**src/rtl/load_store_unit.sv**
```systemverilog
// Load/store initiator for a single-port word-wide data memory: word access, plus
// byte/half loads (lane extract) and stores (read-modify-write) when LSU_SUBWORD_EN is defined.
module load_store_unit #(
    parameter int unsigned MEM = 64
) (
    input  logic        clk,
    input  logic        reset,
    input  logic        req_valid,
    output logic        req_ready,
    input  logic        req_write,
    input  logic [1:0]  req_size,
    input  logic        req_signed,
    input  logic [31:0] req_addr,
    input  logic [31:0] req_wdata,
    output logic        resp_valid,
    output logic [31:0] resp_rdata,
    output logic        resp_fault,
    output logic [31:0] mem_address,
    output logic [31:0] mem_writeData,
    output logic        mem_writeEn,
    input  logic [31:0] mem_RD
);
    localparam int unsigned IDX_W = 30;
    localparam logic [1:0] SZ_WORD = 2'b10;
`ifdef LSU_SUBWORD_EN
    localparam logic [1:0] SZ_BYTE = 2'b00;
    localparam logic [1:0] SZ_HALF = 2'b01;
`endif

    typedef enum logic [1:0] {IDLE, RD, WR, RESP} state_t;

    state_t             state, state_nxt;
    logic [IDX_W-1:0]   lat_idx;
    logic               accept, fault_c;
    logic [31:0]        addr_nxt, wdata_nxt, rdata_nxt, loaded_c;

`ifdef LSU_SUBWORD_EN
    logic               lat_write, lat_signed;
    logic [1:0]         lat_size, lat_lane;
    logic [15:0]        lat_wdata;
    logic [31:0]        merged_c;
    logic [7:0]         byte_c;
    logic [15:0]        half_c;

    // Lane extraction for loads and lane insertion into the old word for RMW stores
    always_comb begin
        byte_c   = mem_RD[{lat_lane, 3'b000} +: 8];
        half_c   = mem_RD[{lat_lane[1], 4'b0000} +: 16];
        merged_c = mem_RD;
        if (lat_size == SZ_BYTE) merged_c[{lat_lane, 3'b000} +: 8] = lat_wdata[7:0];
        else                     merged_c[{lat_lane[1], 4'b0000} +: 16] = lat_wdata;
        case (lat_size)
            SZ_BYTE: loaded_c = {{24{lat_signed & byte_c[7]}}, byte_c};
            SZ_HALF: loaded_c = {{16{lat_signed & half_c[15]}}, half_c};
            default: loaded_c = mem_RD;
        endcase
    end
`else
    logic unused_ok;
    assign unused_ok = req_signed;
    assign loaded_c  = mem_RD;
`endif

    assign accept = (state == IDLE) && req_valid && req_ready;

    // Reject misaligned, reserved-size and out-of-range requests at accept
    always_comb begin
        fault_c = (req_addr[31:2] >= IDX_W'(MEM));
`ifdef LSU_SUBWORD_EN
        case (req_size)
            SZ_BYTE: ;
            SZ_HALF: if (req_addr[0]) fault_c = 1'b1;
            SZ_WORD: if (req_addr[1:0] != 2'b00) fault_c = 1'b1;
            default: fault_c = 1'b1;
        endcase
`else
        if ((req_size != SZ_WORD) || (req_addr[1:0] != 2'b00)) fault_c = 1'b1;
`endif
    end

    always_comb begin
        state_nxt = state;
        addr_nxt  = '0;
        wdata_nxt = '0;
        rdata_nxt = '0;
        case (state)
            IDLE: begin
                if (accept) begin
                    if (fault_c) begin
                        state_nxt = RESP;
                    end else if (!req_write) begin
                        state_nxt = RD;
                        addr_nxt  = {2'b00, req_addr[31:2]};
`ifdef LSU_SUBWORD_EN
                    end else if (req_size != SZ_WORD) begin
                        state_nxt = RD;
                        addr_nxt  = {2'b00, req_addr[31:2]};
`endif
                    end else begin
                        state_nxt = WR;
                        addr_nxt  = {2'b00, req_addr[31:2]};
                        wdata_nxt = req_wdata;
                    end
                end
            end
            RD: begin
`ifdef LSU_SUBWORD_EN
                if (lat_write) begin
                    state_nxt = WR;
                    addr_nxt  = {2'b00, lat_idx};
                    wdata_nxt = merged_c;
                end else
`endif
                begin
                    state_nxt = RESP;
                    rdata_nxt = loaded_c;
                end
            end
            WR:      state_nxt = RESP;
            RESP:    state_nxt = IDLE;
            default: state_nxt = IDLE;
        endcase
    end

    // State, request latches and registered outputs
    always_ff @(posedge clk or negedge reset) begin
        if (!reset) begin
            state         <= IDLE;
            lat_idx       <= '0;
            req_ready     <= 1'b0;
            resp_valid    <= 1'b0;
            resp_fault    <= 1'b0;
            resp_rdata    <= '0;
            mem_address   <= '0;
            mem_writeData <= '0;
            mem_writeEn   <= 1'b0;
`ifdef LSU_SUBWORD_EN
            lat_write     <= 1'b0;
            lat_signed    <= 1'b0;
            lat_size      <= '0;
            lat_lane      <= '0;
            lat_wdata     <= '0;
`endif
        end else begin
            state         <= state_nxt;
            req_ready     <= (state_nxt == IDLE);
            resp_valid    <= (state_nxt == RESP);
            resp_fault    <= accept && fault_c;
            resp_rdata    <= rdata_nxt;
            mem_address   <= addr_nxt;
            mem_writeData <= wdata_nxt;
            mem_writeEn   <= (state_nxt == WR);
            if (accept) begin
                lat_idx    <= req_addr[31:2];
`ifdef LSU_SUBWORD_EN
                lat_write  <= req_write;
                lat_signed <= req_signed;
                lat_size   <= req_size;
                lat_lane   <= req_addr[1:0];
                lat_wdata  <= req_wdata[15:0];
`endif
            end
        end
    end
endmodule

```
**config.mk**
```make
export PLATFORM = ihp-sg13g2
export DESIGN_NAME = load_store_unit
export DESIGN_NICKNAME = d
export VERILOG_FILES = /design/src/rtl/load_store_unit.sv
export SDC_FILE = /design/constraint.sdc
export NUM_CORES = 1
export LEC_CHECK = 0
export ABC_AREA = 1
export BUFFER_PORTS_ARGS = -buffer_cell sg13g2_buf_2
export CORE_ASPECT_RATIO = 1.75
export CORE_MARGIN = 24
export CORE_UTILIZATION = 40
export CTS_CLUSTER_SIZE = 6
export DETAILED_ROUTE_END_ITERATION = 10
export GPL_ROUTABILITY_DRIVEN = 0
export PLACE_DENSITY = 0.76
export RECOVER_POWER = 100
export SYNTH_ARGS = -nofsm -noshare
export SYNTH_HDL_FRONTEND = slang
export SYNTH_SLANG_ARGS = --single-unit
```
**constraint.sdc**
```tcl
create_clock -name clk -period 0.95 [get_ports clk]
set_input_delay 0.0475 -clock clk [delete_from_list [all_inputs] [get_ports clk]]
set_output_delay 0.0475 -clock clk [all_outputs]
set_load 0.005 [all_outputs]
```
# [Word level (Yosys, flattened, before mapping)]
# Cells that the tools add are included.
[totals] latch_bits=0 rom_bits=0 regBits=102 ram_bits=0 word_cells=36 mem_count=0 inputBits=103
[op_classes] n_mul=0 n_reduce_logical=8 add_sub_neg=0 n_lt_le_gt_ge=1 eq_ne=6 n_mux=13 shift=0 n_div=0 bitwise=0
[ops] op="$mux 32" count=5
[ops] op="$mux 30" count=3
[ops] op="$ge 30x7->1 const B" count=1
[ops] op="$eq 2x2->1 const B" count=4
[ops] op="$mux 2" count=3
[ops] op="$pmux 2 s3" count=1
[ops] op="$logic_not 2->1" count=2
[ops] op="$logic_and 1x1->1" count=3
[ops] op="$eq 2x1->1 const B" count=1
[ops] op="$ne 2x2->1 const B" count=1
[ops] op="$reduce_bool 2->1" count=1
[ops] op="$reduce_or 2->1" count=1
[ops] op="$logic_or 1x1->1" count=1
[ops] op="$mux 1" count=1

# [Longest topological paths before layout]
[depth] word_depth=7 ltp_mapped=9 ltp_nobuf=8

# [Worst setup path after synthesis]
# No wires, ideal clock.
[synth_path] path_type="register to register" startpoint="register state[0]" endpoint="register mem_writeData[10]" synth_period_minus_slack_ns=0.857 t_arrival_ns=0.739 path_stages_with_launch=7 setup_time_ns=0.118 slack_ns=0.093 path_cell_list="dfrbpq_1 > nor2_2 > nor2b_2 > inv_1 > nor2_2 > buf_8 > and3_1"
[synth_between] elab_chain_cells=5
[synth_lines] item="from (decl)" line="32" rtl="state_t state, state_nxt;"
[synth_lines] item="from (signal assigned)" line="145" rtl="state <= state_nxt;"
[synth_lines] item="$logic_not 2->1 (*)" line="64, 86"
[synth_lines] item="$logic_and 1x1->1 (2 in series)" line="64" rtl="assign accept = (state == IDLE) && req_valid && req_ready;"
[synth_lines] item="$mux 32" line="88" rtl="if (accept) begin"
[synth_lines] item="$mux 32 (*)" line="86" rtl="case (state)"
[synth_lines] item="net wdata_nxt[10]" line="35" rtl="logic [31:0] addr_nxt, wdata_nxt, rdata_nxt, loaded_c;"
[synth_lines] item="to (signal assigned)" line="151" rtl="mem_writeData <= wdata_nxt;"
[synth_lines] item="to (decl)" line="19" rtl="output logic [31:0] mem_writeData,"
# Mark *: on every way through the listed nets, which the timed path passes. The rest lies on a longest branch.

# [Worst setup path after layout]
[layout_path] startpoint="register state[0]" endpoint="register mem_writeData[15]"
# Same word-level chain as after synthesis.

==> impl_summary.log <==
INFO  metric timing.critical_path.fanout_max = 8
INFO  metric power_density = about 1100 nW/um^2
INFO  metric hold_path_depth = 4
INFO  metric drt_total_wl = 16.8 mm
INFO  metric worst_r2r_path_depth = 7
INFO  metric place_worst_setup_slack = -0.0330 ns
INFO  metric yosys.area_share.simple = between 20 and 25%
INFO  metric post_synth_most_frequent_cells = 76 x sg13g2_dfrbpq_1, 38 x sg13g2_and3_1, 33 x sg13g2_nor2b_1
INFO  metric tapCellCount = 0
INFO  metric design.core.area = 12900 um^2
INFO  metric hold_start = req_write
INFO  metric vias_in_the_first_global_route = 2749
INFO  metric synth_area = 5380 um^2
INFO  metric leakage = about 330 nW
INFO  metric drt-wirelength-per-cell = 31.3 um
INFO  metric antennaDiodeCount = 0
INFO  metric hold-worst-slack = 0.00598 ns
INFO  metric synth-warning-count = 1
INFO  metric root_buffer = sg13g2_buf_8
INFO  metric die_y_extent = 201 um
INFO  metric final_period_minus_worst_setup_slack = between 0.9 and 1 ns
INFO  metric drt_pre_antenna_iters = 4
INFO  metric timing.final.setup_violations = 1
INFO  metric hold_class = input port to flip-flop
INFO  metric placed_area = 7200 um^2
INFO  metric timing.max_slew.rel_slack = 91.1%
INFO  metric timing.final.hold_violations = 0
INFO  metric worst-endpoint-required = 1.12 ns
INFO  metric routed-via-count = 2655
INFO  metric grt_setup_unrepaired = yes
INFO  metric ys_dominant_reg_cell = sg13g2_dfrbpq_1
INFO  metric pin_count_of_the_biggest_net_entering_global_routing = 17
INFO  metric status = finished with violations
INFO  metric peakVddDrop = 9270 uV
INFO  metric post_synth_xor_area_fraction = less than 1%
INFO  metric share_of_the_synthesized_area_in_the_top_cell_type = a little under 70%
INFO  metric worstSetupStartpointType = flip-flop
INFO  metric numCtsBuffers = 17
INFO  metric critical_path.cell_chain = nor2_2, nor2b_2, inv_2, nor2_2, buf_8, buf_8, and3_1
INFO  metric syn_area_per_cell = 21.9 um^2
INFO  metric post_drt_via_cell_ratio = 4.94
INFO  metric worst_slew_pin_slew = roughly 0.22 ns
INFO  metric failed_checks = max-fanout violations, negative setup slack
INFO  metric synth-seq-area-share = 69.2%
INFO  metric rows = 39
INFO  metric critical-path-max-stage-delay = 0.18 ns
INFO  metric synth_cells = 246
INFO  metric final.setup_skew = 0.00633 ns
INFO  metric io_pins = 203
INFO  metric clk_pin_slew_worst_paths = 0.03 ns
INFO  metric cts_htree_levels = 4
INFO  metric overflow = 0
INFO  metric cts.sink_count = 76
INFO  metric floorplan_die_area = 27300 um^2
INFO  metric placed_wire_length_estimate = 11.8 mm
INFO  metric detailedRoute.firstIterationViolations = 171
INFO  metric layout-drive-gt1-share = between 20 and 30%
INFO  metric cell_variety_after_synth = 17
INFO  metric achievable-frequency = 1050 MHz
INFO  metric final_standard_cell_utilization_of_the_core = ~70%
INFO  metric grt_first_pass_wirelength = 23.5 mm
INFO  metric ys_ff_latch = between 70 and 80
INFO  metric worst_skew_pair_latency = 0.29 ns
INFO  metric synthesized_area_fraction_occupied_by_ao_oa_aoi_and_oai_cells = 0%
INFO  metric setup_ws = -0.000239 ns
INFO  metric drv_slew = 0
INFO  metric synth.area.mux_share = 0%
INFO  metric tritoncts = built
INFO  metric ys_top_cells_by_area = sg13g2_dfrbpq_1 69%, sg13g2_and3_1 9.0%, sg13g2_nor2b_1 5.6%, sg13g2_buf_1 4.2%, sg13g2_nor2_2 3.0%
INFO  metric layout.cell_area.non_filler = 8980 um^2
INFO  metric num-nets-final = 638
INFO  metric min_delay_worst_endpoint = state[0]
INFO  metric detail-route-antenna-nets = 0
INFO  metric synth_to_layout_area_growth = 66.9%
INFO  metric crit-reg2reg-capture = mem_writeData[15]
INFO  metric crit_path_end_kind = flip-flop
INFO  metric largest_family_of_logic_cells_by_synthesized_area = simple AND/OR/NAND/NOR gates
INFO  metric worst-endpoint-arrival = 1.12 ns
INFO  metric globalRouteTotalUtil = 8.42%
INFO  metric clock_tree.buffer_depth = 2
INFO  metric reg2reg_from = state[0]
INFO  metric maxCapViolCount = 0
INFO  metric slowest_stage = sg13g2_dfrbpq_1
INFO  metric criticalPathCategory = flip-flop to flip-flop
INFO  metric post-route-drc-count = 0
INFO  metric antenna_found_initial = 0
INFO  metric synthDominantAreaCellType = sg13g2_dfrbpq_1
INFO  metric floorplan.initialDensity = 41.8%
INFO  metric synth_most_common_cell = sg13g2_dfrbpq_1
INFO  metric worst-r2r-setup-slack = -0.0002 ns
INFO  metric die-width = 136 um
INFO  metric max_fanout_violation_count = 1
INFO  metric final.period_utilization = 100%
INFO  metric port_buffers = 175
==> where the power goes <==
part | internal, W | switching, W
clock network | 0.00253 | 0.00103
logic | 0.000649 | 0.000617
registers | 0.00498 | 0.0000965
==> routing by layer <==
| metal | GRT usage (%) | wire length, um |
|---|---|---|
| Metal5 | 0 | 0 |
| Metal3 | 12.0 | 7110 |
| Metal2 | 22.9 | 9500 |
| Metal4 | 0 | 196 |
==> worst max path at each step <==
stage	from	slack (ns)	depth (start not counted)	endpoint
after global routing	state[0]	-0.04	7	mem_writeData[4]
after floorplan	state[0]	0.09	6	mem_writeData[10]
final	state[0]	-0.0002	7	mem_writeData[15]
after global placement	state[0]	0.02	7	mem_writeData[4]
after CTS	req_ready	0.0005	7	mem_writeData[1]
after detailed placement	req_addr[29]	-0.03	9	mem_address[5]
==> flip-flops by register name (all words and copies together) (netlist names) <==
name	cells
mem_writeData	32
resp_rdata	32
mem_address	6
state	2
mem_writeEn	1
req_ready	1
resp_fault	1
resp_valid	1
==> through the flow <==
step | power [W] | setup TNS, ns | instances
floorplan | 0.00552 | 0 | 271
global placement | 0.00617 | 0 | 444
detailed placement | 0.00621 | -0.243 | 444
CTS | 0.00993 | 0 | 536
global route | 0.0102 | -0.638 | 537
finish | 0.00990 | -0.000239 | 537
==> cells in the final DEF (no fill, tap or decap), drive strengths merged, types with 2 or more instances in the layout <==
master | synthesis | routed
buf | 38 | 229
dfrbpq | 76 | 76
dlygate4sd3 | 0 | 71
and3 | 38 | 38
nor2b | 34 | 34
tielo | 1 | 26
nor2 | 23 | 23
nand2 | 18 | 18
inv | 12 | 16
nor3 | 2 | 2
nand3 | 2 | 2
==> critical path: cells and delay by family (launching register included) <==
family,cells,cell delay (ns)
AND/OR/NAND/NOR,4,0.42
buffers and inverters,3,0.24
flip-flops,1,0.18
==> kinds of logic (layout without fill, tap and decap cells) <==
kind of cell	count (synthesis)	after routing
other	1	26
XOR/XNOR	1	1
buffers and inverters	50	316
AND/OR/NAND/NOR	118	118
flip-flops	76	76
==> repair_timing <==
action / 4_1_cts / 5_1_grt
endpoints found under the hold margin: 72 / 0
setup buffers: 0 / 1
hold buffers: 71 / 0
endpoints found under the setup margin: 0 / 35
resized for setup: 0 / 6
==> cell type report <==
class	count	area (um^2)
clock inverters	4	21.8
fillers	586	3900
multi-input cells	119	1230
inverters	12	68.9
repair buffers	283	3000
clock buffers	17	749
tie cells	26	189
flip-flops and latches	76	3720
Power figures use the tool's default switching activity.
